<file path="src/rtl/logic_monostable_pkg.sv">
// Shared definitions for the clocked multi-channel monostable.
// Holds the retrigger mode encoding, the packed per-channel input tuple with
// its idle value, and the trigger-condition function used by every channel.
package logic_monostable_pkg;

  typedef enum logic {
    MODE_NONRETRIG = 1'b0,
    MODE_RETRIG    = 1'b1
  } mode_e;

  // One channel's three control pins as sampled in the clock domain.
  typedef struct packed {
    logic na;
    logic b;
    logic nr;
  } pins_t;

  // Inactive pin levels: nA high, B low, nR high.
  localparam pins_t PINS_IDLE = '{na: 1'b1, b: 1'b0, nr: 1'b1};

  // Trigger from the current synchronised sample s and the previous sample p.
  // clr_trig enables the 123-style trigger on a rising nR edge.
  function automatic logic trig_cond(input pins_t s, input pins_t p, input logic clr_trig);
    logic fall_a;
    logic rise_b;
    logic rise_r;
    fall_a = p.na & ~s.na & s.b;
    rise_b = ~p.b & s.b & ~s.na;
    rise_r = clr_trig & ~p.nr & s.nr & ~s.na & s.b;
    return s.nr & (fall_a | rise_b | rise_r);
  endfunction

endpackage

</file>
<file path="src/rtl/logic_monostable_ch.sv">
// One monostable channel: input synchroniser, edge detection, pulse counter.
// Ports:
//   CLK, nRESET      clock and asynchronous active-low reset
//   nA, B, nR        raw trigger / clear pins for this channel
//   PW [CW-1:0]      pulse width in clock cycles, captured on an accepted trigger
//   Q, nQ            pulse output and its complement
//   TRIG             one-cycle strobe, high in the cycle Q is (re)loaded
module logic_monostable_ch
  import logic_monostable_pkg::*;
#(
  parameter int unsigned CW          = 16,
  parameter int unsigned SYNC_STAGES = 2,
  parameter int unsigned RETRIG      = 0,
  parameter int unsigned CLR_TRIG    = 0
) (
  input  logic          CLK,
  input  logic          nRESET,
  input  logic          nA,
  input  logic          B,
  input  logic          nR,
  input  logic [CW-1:0] PW,
  output logic          Q,
  output logic          nQ,
  output logic          TRIG
);

  localparam mode_e      MODE = (RETRIG != 0) ? MODE_RETRIG : MODE_NONRETRIG;
  localparam logic [2:0] WARM = 3'(SYNC_STAGES + 1);

  pins_t         raw;
  pins_t         s;
  pins_t         p;
  logic [2:0]    warm_cnt;
  logic          armed;
  logic          trig_r;
  logic          clr_r;
  logic          accept;
  logic [CW-1:0] cnt;

  assign raw = '{na: nA, b: B, nr: nR};

  if (SYNC_STAGES == 0) begin : g_nosync
    assign s = raw;
  end else begin : g_sync
    pins_t sync_q [SYNC_STAGES];

    always_ff @(posedge CLK or negedge nRESET) begin
      if (!nRESET) begin
        for (int unsigned i = 0; i < SYNC_STAGES; i++) sync_q[i] <= PINS_IDLE;
      end else begin
        sync_q[0] <= raw;
        for (int unsigned i = 1; i < SYNC_STAGES; i++) sync_q[i] <= sync_q[i-1];
      end
    end

    assign s = sync_q[SYNC_STAGES-1];
  end

  // Edges are ignored until the previous-sample register holds a real
  // post-reset sample, so pins held active through reset release do not
  // look like fresh edges against the idle reset values.
  assign armed = (warm_cnt == WARM);

  // Trigger and clear are registered once before acting on the counter; this
  // sets the input-to-Q latency to SYNC_STAGES+1 edges for both.
  always_ff @(posedge CLK or negedge nRESET) begin
    if (!nRESET) begin
      warm_cnt <= '0;
      p        <= PINS_IDLE;
      trig_r   <= 1'b0;
      clr_r    <= 1'b0;
    end else begin
      if (!armed) warm_cnt <= warm_cnt + 3'd1;
      p      <= s;
      trig_r <= armed & trig_cond(s, p, (CLR_TRIG != 0));
      clr_r  <= ~s.nr;
    end
  end

  // A trigger landing on the final count (cnt == 1) reloads seamlessly.
  always_comb begin
    accept = 1'b0;
    if (trig_r && !clr_r && (PW != '0)) begin
      accept = (MODE == MODE_RETRIG) || (cnt <= CW'(1));
    end
  end

  always_ff @(posedge CLK or negedge nRESET) begin
    if (!nRESET) begin
      cnt  <= '0;
      TRIG <= 1'b0;
    end else begin
      TRIG <= accept;
      if (clr_r)            cnt <= '0;
      else if (accept)      cnt <= PW;
      else if (cnt != '0)   cnt <= cnt - CW'(1);
    end
  end

  assign Q  = (cnt != '0);
  assign nQ = ~Q;

endmodule

</file>
<file path="src/rtl/logic_monostable_multi.sv">
// CH independent clocked one-shots with 74HC221/74HC123 trigger semantics.
// Ports:
//   CLK, nRESET        clock and asynchronous active-low reset
//   nA [CH-1:0]        falling-edge triggers (active low)
//   B  [CH-1:0]        rising-edge triggers
//   nR [CH-1:0]        active-low clears
//   PW [CH*CW-1:0]     per-channel pulse width, channel i at [i*CW +: CW]
//   Q, nQ [CH-1:0]     pulse outputs and complements
//   TRIG [CH-1:0]      one-cycle accepted-trigger strobes
module logic_monostable_multi
  import logic_monostable_pkg::*;
#(
  parameter int unsigned CH          = 2,
  parameter int unsigned CW          = 16,
  parameter int unsigned SYNC_STAGES = 2,
  parameter int unsigned RETRIG      = 0,
  parameter int unsigned CLR_TRIG    = 0
) (
  input  logic             CLK,
  input  logic             nRESET,
  input  logic [CH-1:0]    nA,
  input  logic [CH-1:0]    B,
  input  logic [CH-1:0]    nR,
  input  logic [CH*CW-1:0] PW,
  output logic [CH-1:0]    Q,
  output logic [CH-1:0]    nQ,
  output logic [CH-1:0]    TRIG
);

  for (genvar i = 0; i < CH; i++) begin : g_ch
    logic_monostable_ch #(
      .CW          (CW),
      .SYNC_STAGES (SYNC_STAGES),
      .RETRIG      (RETRIG),
      .CLR_TRIG    (CLR_TRIG)
    ) u_ch (
      .CLK    (CLK),
      .nRESET (nRESET),
      .nA     (nA[i]),
      .B      (B[i]),
      .nR     (nR[i]),
      .PW     (PW[i*CW +: CW]),
      .Q      (Q[i]),
      .nQ     (nQ[i]),
      .TRIG   (TRIG[i])
    );
  end

endmodule

</file>
<file path="config.mk">
export PLATFORM = asap7
export DESIGN_NAME = logic_monostable_multi
export DESIGN_NICKNAME = d
export VERILOG_FILES = /design/src/rtl/logic_monostable_pkg.sv /design/src/rtl/logic_monostable_ch.sv /design/src/rtl/logic_monostable_multi.sv
export SDC_FILE = /design/constraint.sdc
export NUM_CORES = 1
export LEC_CHECK = 0
export ABC_CLOCK_PERIOD_IN_PS = 690
export BUFFER_PORTS_ARGS = -buffer_cell BUFx4_ASAP7_75t_R
export CORE_MARGIN = 0.5
export CORE_UTILIZATION = 50
export CORNER = WC
export CTS_CLUSTER_DIAMETER = 8
export DETAILED_ROUTE_END_ITERATION = 16
export GPL_TIMING_DRIVEN = 0
export PLACE_DENSITY = 0.72
export SYNTH_ARGS = -nofsm -noshare
export SYNTH_HDL_FRONTEND = slang
export SYNTH_HIERARCHICAL = 1
export SYNTH_MINIMUM_KEEP_SIZE = 0
export SYNTH_SLANG_ARGS = --single-unit
</file>
<file path="constraint.sdc">
# times in ps, capacitances in fF
create_clock -name CLK -period 690 [get_ports CLK]
set_input_delay 0 -clock CLK [delete_from_list [all_inputs] [get_ports CLK]]
set_output_delay 0 -clock CLK [all_outputs]
set_load 1 [all_outputs]
</file>
Yosys cells after proc, flatten, opt, wreduce, memory -nomap -nowiden
Cells that the tools add are included.

Register bits: 60. Input bits: 40. Logic and storage cells: 76.

Add/sub/neg operators: 4. Magnitude comparators: 2. Equal/unequal tests: 2. Multiplexer cells: 8. Bitwise logic cells: 22. Reductions and logical operators: 12.

Operators with widths (number): two-way mux 16 bit (6); nonzero test 16 bit (4); less-or-equal comparator 16 x 1 -> 1 bit (second input constant) (2); subtractor 16 x 1 -> 16 bit (second input constant) (2); AND 1 bit (12); NOT 1 bit (8); adder 3 x 1 -> 3 bit (second input constant) (2); equality test 3 x 2 -> 1 bit (second input constant) (2); nonzero test 3 bit (2); logical AND 1 bit (4); logical NOT 1 bit (2); two-way mux 1 bit (2); bitwise OR 1 bit (2).

Depth between registers and ports, before layout
Gate-level depths: netlist of the first run.

Word-level depth: 6. Depth in mapped cells: 6.

By module
The synthesis of the first run kept the hierarchy.

By module, submodules not included: logic_monostable_ch at g_ch[0].u_ch (instances 1, cells each 148, area an instance 22.993 um^2, sequential area each 11.372 um^2); logic_monostable_ch at g_ch[1].u_ch (instances 1, cells each 147, area an instance 22.993 um^2, sequential area each 11.372 um^2).

Least setup slack after synthesis of the first run
OpenSTA, ideal clock, no wires.

Path type: register to register. From: register g_ch[0].u_ch.cnt[4]. To: register g_ch[0].u_ch.cnt[10]. Data arrival time: 392.1 ps. Data required time: 656.0 ps. Setup slack: 263.9 ps. Cell stages (with the launch flop): 7. Path buffers: 1. Clock period less this slack: 426.1 ps. Cell sequence: DFFASRHQNx1 > AND4x1 > AND4x1 > AND2x2 > BUFx2 > AND3x1 > OA21x2.

Cells in the longest elaborated chain, start to end: 4. Elaborated cells between the ends (all ways): 8. Classes of those cells: add/sub: 1; order compare: 1; mux: 4; reduce/logical: 2.

RTL lines: start: declaration (line logic_monostable_ch.sv:38) `logic [CW-1:0] cnt;`; start signal: assignment (line logic_monostable_ch.sv:96) `else if (cnt != '0) cnt <= cnt - CW'(1);`; subtractor 16 x 1 -> 16 bit or less-or-equal comparator 16 x 1 -> 1 bit (tied branches) (line logic_monostable_ch.sv:96, logic_monostable_ch.sv:84); two-way mux 16 bit or two-way mux 1 bit (tied branches) (line logic_monostable_ch.sv:96, logic_monostable_ch.sv:83); two-way mux 16 bit (line logic_monostable_ch.sv:95) `else if (accept) cnt <= PW;`; two-way mux 16 bit (line logic_monostable_ch.sv:94) `if (clr_r) cnt <= '0;`.

Parallel ways exist; a longest one is shown, timed or not. The select of a mux whose other input is x is not followed. A chain may end at the register's enable or synchronous reset.

Worst setup path after layout of the first run
From: register g_ch[0].u_ch.cnt[4]. To: register g_ch[0].u_ch.cnt[12].

Same word-level chain as after synthesis.

==> results of run 1 <==
-- cells by family after synthesis --
family / after synthesis / share of synthesized area, %
flops: 60 / 49.5
other cells: 2 / 0.190
compound gates: 78 / 18.2
buf+inv: 36 / 4.60
xor+xnor: 21 / 7.32
simple gates: 98 / 20.2
-- flip-flops by register name, indices dropped and copies added, names as in the netlist --
name and cells:
g_ch.u_ch/TRIG 2, g_ch.u_ch/warm_cnt 6, g_ch.u_ch/cnt 32, g_ch.u_ch/p 4, g_ch.u_ch/g_sync.sync_q 12, g_ch.u_ch/clr_r 2
g_ch.u_ch/trig_r 2
-- final timing paths --
kind | startpoint | end | slack (ps) | cells after the start
setup / recovery | g_ch[0].u_ch/cnt[4]$_DFFE_PN0P_ | g_ch[0].u_ch/cnt[12]$_DFFE_PN0P_ | 206 | 6
hold / removal | nRESET | g_ch[1].u_ch/cnt[1]$_DFFE_PN0P_ | 10 | 5
setup reg to reg | g_ch[0].u_ch/cnt[4]$_DFFE_PN0P_ | g_ch[0].u_ch/cnt[12]$_DFFE_PN0P_ | 206 | 6
hold reg to reg | g_ch[1].u_ch/g_sync.sync_q[0]$_DFF_PN1_ | g_ch[1].u_ch/clr_r$_DFF_PN0_ | 62 | 0
max in group asynchronous | nRESET | g_ch[1].u_ch/p[2]$_DFF_PN1_ | 612 | 5
min in group CLK | PW[17] | g_ch[1].u_ch/cnt[1]$_DFFE_PN0P_ | 13 | 5
-- cells in the final DEF, fill, tap and decap left out, drive strengths merged --
cell / count
BUF: 159
DFFASRHQN: 60
TIEHI: 60
OA21: 59
AND3: 41
INV: 29
XNOR2: 21
AND4: 15
AND2: 12
AND5: 9
OA22: 7
NOR2: 6
AOI21: 5
OR4: 4
OR5: 4
NAND2: 4
OA211: 3
OR3: 3
OAI21: 2
AO21: 2
-- per-stage QoR --
step | cells | power (mW)
after global routing | 575 | 0.360
after detailed placement | 468 | 0.291
final | 575 | 0.348
after floorplan | 353 | 0.263
after global placement | 468 | 0.290
after CTS | 575 | 0.347
-- power by group through the flow --
| stage | clock [mW] | combinational (mW) | sequential (mW) |
|---|---|---|---|
| 2_1_floorplan | 0 | 0.166 | 0.0966 |
| 3_3_place_gp | 0 | 0.191 | 0.0986 |
| 3_5_place_dp | 0 | 0.192 | 0.0989 |
| 4_1_cts | 0.0501 | 0.200 | 0.0969 |
| 5_1_grt | 0.0528 | 0.209 | 0.0984 |
| 6_report | 0.0497 | 0.201 | 0.0971 |
-- per-layer routing --
metal  GRT usage [%]  wire length (um)  share of wire, %  vias up
M1                 -                 -                 -     1409
M2              24.1               312                34     2060
M3              22.7               483                53      240
M4              2.65                95                10       37
M5              3.31                26               2.8        0
M6                 0                 0                 0        0
M7                 0                 0                 0        -
-- worst max-delay path, delay by kind of cell, from the launching register on --
family                 cells  cell delay [ps]
AO/OA/AOI/OAI              1               34
buffers and inverters      1               56
flip-flops                 1              123
AND/OR/NAND/NOR            4              239
-- cell type report --
type	instances	area, um2
fillers	456	26.6
flip-flops and latches	60	22.7
multi-input cells	197	21.0
repair buffers	136	11.3
tie cells	60	2.62
well taps	70	2.04
plain buffers	12	1.06
inverters	24	1.05
clock buffers	11	0.904
clock inverters	5	0.437
-- what timing repair did --
action,4_1_cts,5_1_grt
hold buffers,91,0
hold endpoints to repair,97,0
setup buffers,0,0
==> metrics.yaml, run 1 <==
coreArea_um2: 89.8
clock_tree.htree_level_count: 3
total_track_usage_pct: 10.8
critPathArrivalTime_ps: 548
ioPinCount: 46
synth.most_common_cell: "DFFASRHQNx1"
setup_violations: 0
timing.final.max_slew_violations: 0
vias_per_cell: 6.51
worstPathCellList: "AND4x1 -> AND4x1 -> AND2x2 -> BUFx2 -> AND3x1 -> OA21x2"
tritoncts.num_buffers: 9
ys_types: 23
power.combinational.fraction_pct: 57.8
outcome: "finished, final reports clean"
tritoncts: "built"
synth-seq-cells: 60
crit_fanout: 10
place.detailed.hpwl_um: 609
synth_top_cell_by_area: "DFFASRHQNx1"
first_global_vias: 3635
antenna_left: 0
die_y_um: 10.6
max_cap_viol_count: 0
yosysWarnings: 34
die_w_um: 10.6
transition_time_at_the_pin_with_the_least_slew_margin_ps: 97.5
least_setup_slack_across_all_paths_after_layout_ps: 206
routed_wirelength_um: 918
yosysTopAreaCellShare_pct: 49.5
remaining_overflow_grt: 0
holdWs_ps: 9.70
synth-main-ff-cell: "DFFASRHQNx1"
synth_area_per_cell_um2: 0.156
power_frac_clock_pct: 14.3
intPower_uw: 220
power.share.switching_pct: 36.6
category_of_the_worst_setup_path_capture_point: "register"
min_path_type: "in -> async"
p_seq_share_pct: 27.9
leak_pwr_nw: 659
final_layout_size_suffix_gt1_share_pct: 52.9
critical_path.slowest_cell: "DFFASRHQNx1"
dp_worst_setup_slack_ps: 224
gp_routability_congestion: 0.531
placement.io_buffers: 45
timing.setup.critical_path_class: "reg -> reg"
min_period_ps: 484
finClkSkew_ps: 11.6
cellPowerDensity_mw_per_mm2: 5510
worst_skew_pair.late_latency_ps: 97
num_rows: 35
wl_per_cell_um: 1.60
via_count: 3746
asyncSetResetFlopFracSynth_pct: 100
timing.critical_path.mode_cell: "AND4x1"
drc: 0
post_synth_inst_count: 295
die_area_um2: 112
power.ir.vdd_worst_uv: 1790
detailedRoute.firstPassIterationCount: 4
final-hold-violation-count: 0
tns_ps: 0
cts.root.buffer_cell: "BUFx2"
slew-limit-headroom_pct: 69.5
post-route-util_pct: 70.4
clk_path_buf_depth: 2
timing.critical_path.from_type: "register"
ys_top_cells_by_area: "DFFASRHQNx1 49%, OA21x2 13%, AND3x1 7.8%"
largest_net_degree_at_the_start_of_global_routing: 51
final.period_utilization_pct: 70.2
detailedRoute.firstIterationViolations: 54
num_antenna_cells: 0
area_growth_syn_to_layout_pct: 37.5
grt_setup_unrepaired: "no"
synth.yosys.seq_area_share_pct: 49.5
leading_cell_types_by_count_after_synthesis: "60 x DFFASRHQNx1, 59 x OA21x2, 41 x AND3x1"
power.net_switching_uw: 127
fmax_mhz: 2060
initial_core_util_pct: 51.2
cts.sink_count: 60
layout.cell_area.non_filler_um2: 63.2
max_stage_delay_on_crit_path_ps: 123
grt_first_pass_wirelength_um: 1540
place_area_um2: 55.2
critPathRequiredTime_ps: 754
nNetsFinal: 540
synthesis.area_um2: 46.0
clock_slew_seen_by_the_registers_of_the_worst_setup_and_hold_paths_ps: 57
Note: power is estimated with default switching activity, not from simulation.
==> inputs of run 2 (changes only) <==
--- a/config.mk
+++ b/config.mk
@@ -5,7 +5,7 @@
 export SDC_FILE = /design/constraint.sdc
 export NUM_CORES = 1
 export LEC_CHECK = 0
-export ABC_CLOCK_PERIOD_IN_PS = 690
+export ABC_CLOCK_PERIOD_IN_PS = 410
 export BUFFER_PORTS_ARGS = -buffer_cell BUFx4_ASAP7_75t_R
 export CORE_MARGIN = 0.5
 export CORE_UTILIZATION = 50
@@ -13,7 +13,7 @@
 export CTS_CLUSTER_DIAMETER = 8
 export DETAILED_ROUTE_END_ITERATION = 16
 export GPL_TIMING_DRIVEN = 0
-export PLACE_DENSITY = 0.72
+export PLACE_DENSITY = 0.75
 export SYNTH_ARGS = -nofsm -noshare
 export SYNTH_HDL_FRONTEND = slang
 export SYNTH_HIERARCHICAL = 1
==> constraint.sdc (replaced) <==
# times in ps, capacitances in fF
create_clock -name CLK -period 410 [get_ports CLK]
set_input_delay 0 -clock CLK [delete_from_list [all_inputs] [get_ports CLK]]
set_output_delay 0 -clock CLK [all_outputs]
set_load 1 [all_outputs]
==> metrics.yaml, run 2 (same netlist as run 1, synthesis figures left out) <==
outcome: "finished, violations left"
violations_in_the_final_reports: "negative setup slack"
detailedRoute.firstPassIterationCount: 4
numPlacedInstances: 468
min_path_type: "in -> reg"
min_period_ps: 413
transition_time_at_the_pin_with_the_least_slew_margin_ps: 123
tritoncts.num_buffers: 9
largest_net_degree_at_the_start_of_global_routing: 57
num_antenna_cells: 0
category_of_the_worst_setup_path_capture_point: "register"
detail_route.wirelength.m2_um: 342
tritoncts: "built"
place.detailed.hpwl_um: 600
total_power_uw: 661
critPathRequiredTime_ps: 479
max_cap_viol_count: 0
dp_worst_setup_slack_ps: -32.7
final.period_utilization_pct: 101
final_layout_size_suffix_gt1_share_pct: 57.8
clock_slew_seen_by_the_registers_of_the_worst_setup_and_hold_paths_ps: 60
registers.top_by_ff_count: "g_ch.u_ch/cnt"
slew-limit-headroom_pct: 61.5
clock_tree.htree_level_count: 3
wl_per_cell_um: 1.68
grt_first_pass_wirelength_um: 1670
first_global_vias: 3767
tns_ps: -6.24
critPathArrivalTime_ps: 482
m4WireLength_um: 96
cts.root.buffer_cell: "BUFx2"
num_rows: 35
least_setup_slack_across_all_paths_after_layout_ps: -3.03
via_count: 3972
leak_pwr_nw: 733
finClkSkew_ps: 12.6
die_w_um: 10.6
highest_count_cells_in_the_layout_ignoring_fill_and_taps: "134 x BUFx2, 60 x DFFASRHQNx1, 60 x TIEHIx1, 59 x OA21x2, 45 x BUFx4"
crit_fanout: 10
nNetsFinal: 578
registers_with_the_highest_flip_flop_counts: "g_ch.u_ch/cnt (32), g_ch.u_ch/g_sync.sync_q (12), g_ch.u_ch/warm_cnt (6)"
vias_per_cell: 6.48
total_track_usage_pct: 11.6
ioPinCount: 46
post-route-util_pct: 75.3
cts.sink_count: 60
timing.setup.critical_path_class: "reg -> reg"
initial_core_util_pct: 51.2
timing.final.max_slew_violations: 0
routed_wirelength_um: 1030
layoutNonFillerInstCount: 613
remaining_overflow_grt: 0
placement.io_buffers: 45
worst_skew_pair.late_latency_ps: 99
grt_setup_unrepaired: "yes"
power.ir.vdd_worst_uv: 3290
layout.cell_area.non_filler_um2: 67.6
flip_flop_count_of_the_largest_register_after_layout: 32
antenna_left: 0
area_growth_syn_to_layout_pct: 47.0
detailedRoute.firstIterationViolations: 93
setup_violations: 3
timing.critical_path.from_type: "register"
cellPowerDensity_mw_per_mm2: 9780
clk_path_buf_depth: 2
final-hold-violation-count: 0
die_y_um: 10.6
gp_routability_congestion: 0.545
die_area_um2: 112
final_common_cell: "BUFx2"
drc: 0
place_area_um2: 55.3
fmax_mhz: 2420
holdWs_ps: 7.82
coreArea_um2: 89.8
wl_m3_um: 563
run 2: report_power, final:
part / switching, mW / total, mW / internal, mW
sequential: 0.0161 / 0.153 / 0.137
combinational: 0.168 / 0.420 / 0.251
clock: 0.0605 / 0.0873 / 0.0268
total: 0.245 / 0.661 / 0.415
run 2: path summary, 6_finish.rpt:
| kind | startpoint | endpoint | slack, ps | cells after the start |
|---|---|---|---|---|
| min in group asynchronous | nRESET | g_ch[0].u_ch/g_sync.sync_q[2]$_DFF_PN1_ | 10 | 6 |
| worst min register to register | g_ch[0].u_ch/g_sync.sync_q[0]$_DFF_PN1_ | g_ch[0].u_ch/clr_r$_DFF_PN0_ | 60 | 0 |
| worst max-delay path | g_ch[0].u_ch/cnt[7]$_DFFE_PN0P_ | g_ch[0].u_ch/cnt[6]$_DFFE_PN0P_ | -3 | 6 |
| worst min-delay path | B[1] | g_ch[1].u_ch/g_sync.sync_q[4]$_DFF_PN0_ | 8 | 5 |
| max in group asynchronous | nRESET | g_ch[1].u_ch/g_sync.sync_q[2]$_DFF_PN1_ | 294 | 6 |
| worst max register to register | g_ch[0].u_ch/cnt[7]$_DFFE_PN0P_ | g_ch[0].u_ch/cnt[6]$_DFFE_PN0P_ | -3 | 6 |
run 2: area by class of cell:
class	instances	area, um2
Timing Repair Buffer	175	14.3
Inverter	24	1.05
Fill cell	416	22.2
Clock inverter	7	0.933
Sequential cell	60	22.7
Clock buffer	9	0.656
Tie cell	60	2.62
Buffer	11	1.33
Multi-Input combinational cell	197	21.9
Tap cell	70	2.04
run 2: per-layer routing:
metal / vias up / track usage, % / part of all wire, %
M1: 1485 / - / -
M2: 2190 / 25.4 / 33
M3: 257 / 25.6 / 55
M4: 40 / 2.33 / 9.3
M5: 0 / 3.35 / 2.9
M6: 0 / 0 / 0
M7: - / 0 / 0
run 2: repair_timing:
item / in CTS / in global routing
setup buffers: 29 / 9
hold buffers: 92 / 0
pin swaps: 6 / 12
hold endpoints to repair: 97 / 0
setup endpoints to repair: 33 / 30
run 2: critical path: stages (launching register included):
cell,delay [ps]
DFFASRHQNx1,111
AND4x2,63
AND4x2,64
AND2x4,41
BUFx12f,32
AND3x1,38
OA21x2,32
==> inputs of run 3 (changes only) <==
--- a/config.mk
+++ b/config.mk
@@ -13,7 +13,7 @@
 export CTS_CLUSTER_DIAMETER = 8
 export DETAILED_ROUTE_END_ITERATION = 16
 export GPL_TIMING_DRIVEN = 0
-export PLACE_DENSITY = 0.75
+export PLACE_DENSITY = 0.72
 export SYNTH_ARGS = -nofsm -noshare
 export SYNTH_HDL_FRONTEND = slang
 export SYNTH_HIERARCHICAL = 1
==> metrics.yaml, run 3 (same netlist as run 1, synthesis figures left out) <==
layoutNonFillerInstCount: 609
final_common_cell: "BUFx2"
timing.critical_path.from_type: "register"
multi_input_area_um2: 21.6
numPlacedInstances: 468
clock_tree.htree_level_count: 3
area_growth_syn_to_layout_pct: 45.0
ioPinCount: 46
setup_violations: 2
leak_pwr_nw: 720
dp_worst_setup_slack_ps: -32.7
worstPathCellList: "BUFx2 -> AND5x1 -> AND5x1 -> XNOR2x2 -> OA21x2 -> OA21x2"
detailedRoute.firstIterationViolations: 107
max_stage_delay_on_crit_path_ps: 98
final-hold-violation-count: 0
final_layout_size_suffix_gt1_share_pct: 57.3
cts.sink_count: 60
wl_m3_um: 537
crit_fanout: 6
largest_net_degree_at_the_start_of_global_routing: 54
vias_per_cell: 6.34
antenna_left: 0
layout.cell_area.non_filler_um2: 66.7
critical_path.slowest_cell: "DFFASRHQNx1"
routed_wirelength_um: 1010
category_of_the_worst_setup_path_capture_point: "register"
cellPowerDensity_mw_per_mm2: 9690
grt_setup_unrepaired: "yes"
least_setup_slack_across_all_paths_after_layout_ps: -2.88
remaining_overflow_grt: 0
timing.final.max_slew_violations: 0
power.ir.vdd_worst_uv: 3360
timing.setup.critical_path_class: "reg -> reg"
ff2ff_setup_slack_ps: -3
gp_routability_congestion: 0.554
tns_ps: -3.86
die_w_um: 10.6
num_rows: 35
slew-limit-headroom_pct: 57.9
clock_slew_seen_by_the_registers_of_the_worst_setup_and_hold_paths_ps: 52
tritoncts: "built"
nNetsFinal: 574
via_count: 3859
wl_per_cell_um: 1.65
final.period_utilization_pct: 101
reg2reg_from: "g_ch[1].u_ch/cnt[4]$_DFFE_PN0P_"
critPathArrivalTime_ps: 482
outcome: "finished, violations left"
tritoncts.num_buffers: 9
m4WireLength_um: 83
finClkSkew_ps: 10.6
placement.io_buffers: 45
hold-path-endpoint: "g_ch[1].u_ch/cnt[13]$_DFFE_PN0P_"
transition_time_at_the_pin_with_the_least_slew_margin_ps: 135
worstRegToRegCells: 6
critPathRequiredTime_ps: 479
max_cap_viol_count: 0
die_area_um2: 112
min_path_type: "in -> reg"
die_y_um: 10.6
drc: 0
r2r-end: "g_ch[1].u_ch/cnt[13]$_DFFE_PN0P_"
min_period_ps: 413
holdPathStages: 5
worst_skew_pair.late_latency_ps: 94
num_antenna_cells: 0
cts.root.buffer_cell: "BUFx2"
register_area_um2: 22.7
detail_route.wirelength.m2_um: 354
violations_in_the_final_reports: "negative setup slack"
place_area_um2: 55.3
worstHoldStart: "PW[29]"
grt_first_pass_wirelength_um: 1630
first_global_vias: 3662
coreArea_um2: 89.8
place.detailed.hpwl_um: 609
fillerInstances: 459
clk_path_buf_depth: 2
total_track_usage_pct: 11.6
flip_flop_count_of_the_largest_register_after_layout: 32
registers_with_the_highest_flip_flop_counts: "g_ch.u_ch/cnt (32), g_ch.u_ch/g_sync.sync_q (12), g_ch.u_ch/warm_cnt (6)"
initial_core_util_pct: 51.2
highest_count_cells_in_the_layout_ignoring_fill_and_taps: "134 x BUFx2, 60 x DFFASRHQNx1, 60 x TIEHIx1, 59 x OA21x2, 45 x BUFx4"
fmax_mhz: 2420
detailedRoute.firstPassIterationCount: 3
registers.top_by_ff_count: "g_ch.u_ch/cnt"
[run 3: changes by cell type in the layout (fill, tap and decap cells not counted), sizes merged]
cell | previous run | this run
INV | 30 | 27
CKINVDC | 1 | 0
[run 3: cell type report]
cell class | instances | share of cell area [%]
sequential | 60 | 34.1
multi-input combinational | 197 | 32.4
timing repair buffer | 170 | 20.8
tie | 60 | 3.94
tap | 70 | 3.06
clock buffer | 13 | 1.92
buffer | 12 | 1.82
inverter | 24 | 1.57
clock inverter | 3 | 0.328
[run 3: metrics by stage]
step	utilization, %	hold WS, ps	power (mW)
global placement	61.6	18.5	0.492
floorplan	-	-42.8	0.448
detailed placement	61.6	18.6	0.494
finish	74.2	16.4	0.646
CTS	73.4	10.8	0.623
global route	74.2	7.03	0.666
[run 3: timing repair]
action	4_1_cts	5_1_grt
hold buffers	92	0
setup buffers	27	5
hold endpoints to repair	97	0
setup endpoints to repair	33	29
pin swaps	4	4
gates cloned	0	1
[run 3: how the worst max path moves through the flow]
stage / start / cells past startpoint / to / slack [ps]
2_1_floorplan: g_ch[0].u_ch/cnt[8]$_DFFE_PN0P_ / 6 / g_ch[0].u_ch/cnt[10]$_DFFE_PN0P_ / 0.2
3_3_place_gp: g_ch[0].u_ch/cnt[8]$_DFFE_PN0P_ / 6 / g_ch[0].u_ch/cnt[7]$_DFFE_PN0P_ / -31
3_5_place_dp: g_ch[0].u_ch/cnt[8]$_DFFE_PN0P_ / 6 / g_ch[0].u_ch/cnt[12]$_DFFE_PN0P_ / -33
4_1_cts: g_ch[1].u_ch/cnt[0]$_DFFE_PN0P_ / 5 / nQ[1] / 0.8
5_1_grt: g_ch[1].u_ch/cnt[4]$_DFFE_PN0P_ / 6 / g_ch[1].u_ch/cnt[13]$_DFFE_PN0P_ / -11
6_report: g_ch[1].u_ch/cnt[4]$_DFFE_PN0P_ / 6 / g_ch[1].u_ch/cnt[13]$_DFFE_PN0P_ / -3
[run 3: where the power goes]
group          switching [mW]  internal [mW]
clock                  0.0489         0.0422
combinational           0.161          0.240
sequential             0.0165          0.137
[run 3: worst max-delay path: cells and delay by family (launching register included)]
kind,cells,cell delay (ps)
xor gates and xnor gates,1,37
DFF,1,98
and+or+nand+nor,2,156
AOI/OAI and AO/OA,2,61
buffers and inverters,1,38
[run 3: routing by layer]
| metal | part of all wire [%] | vias to the layer above | track usage (%) |
|---|---|---|---|
| M4 | 8.2 | 54 | 2.73 |
| M7 | 0 | - | 0 |
| M2 | 35 | 2098 | 25.5 |
| M6 | 0 | 0 | 0 |
| M3 | 53 | 230 | 24.9 |
| M5 | 3.1 | 0 | 3.24 |
| M1 | - | 1477 | - |
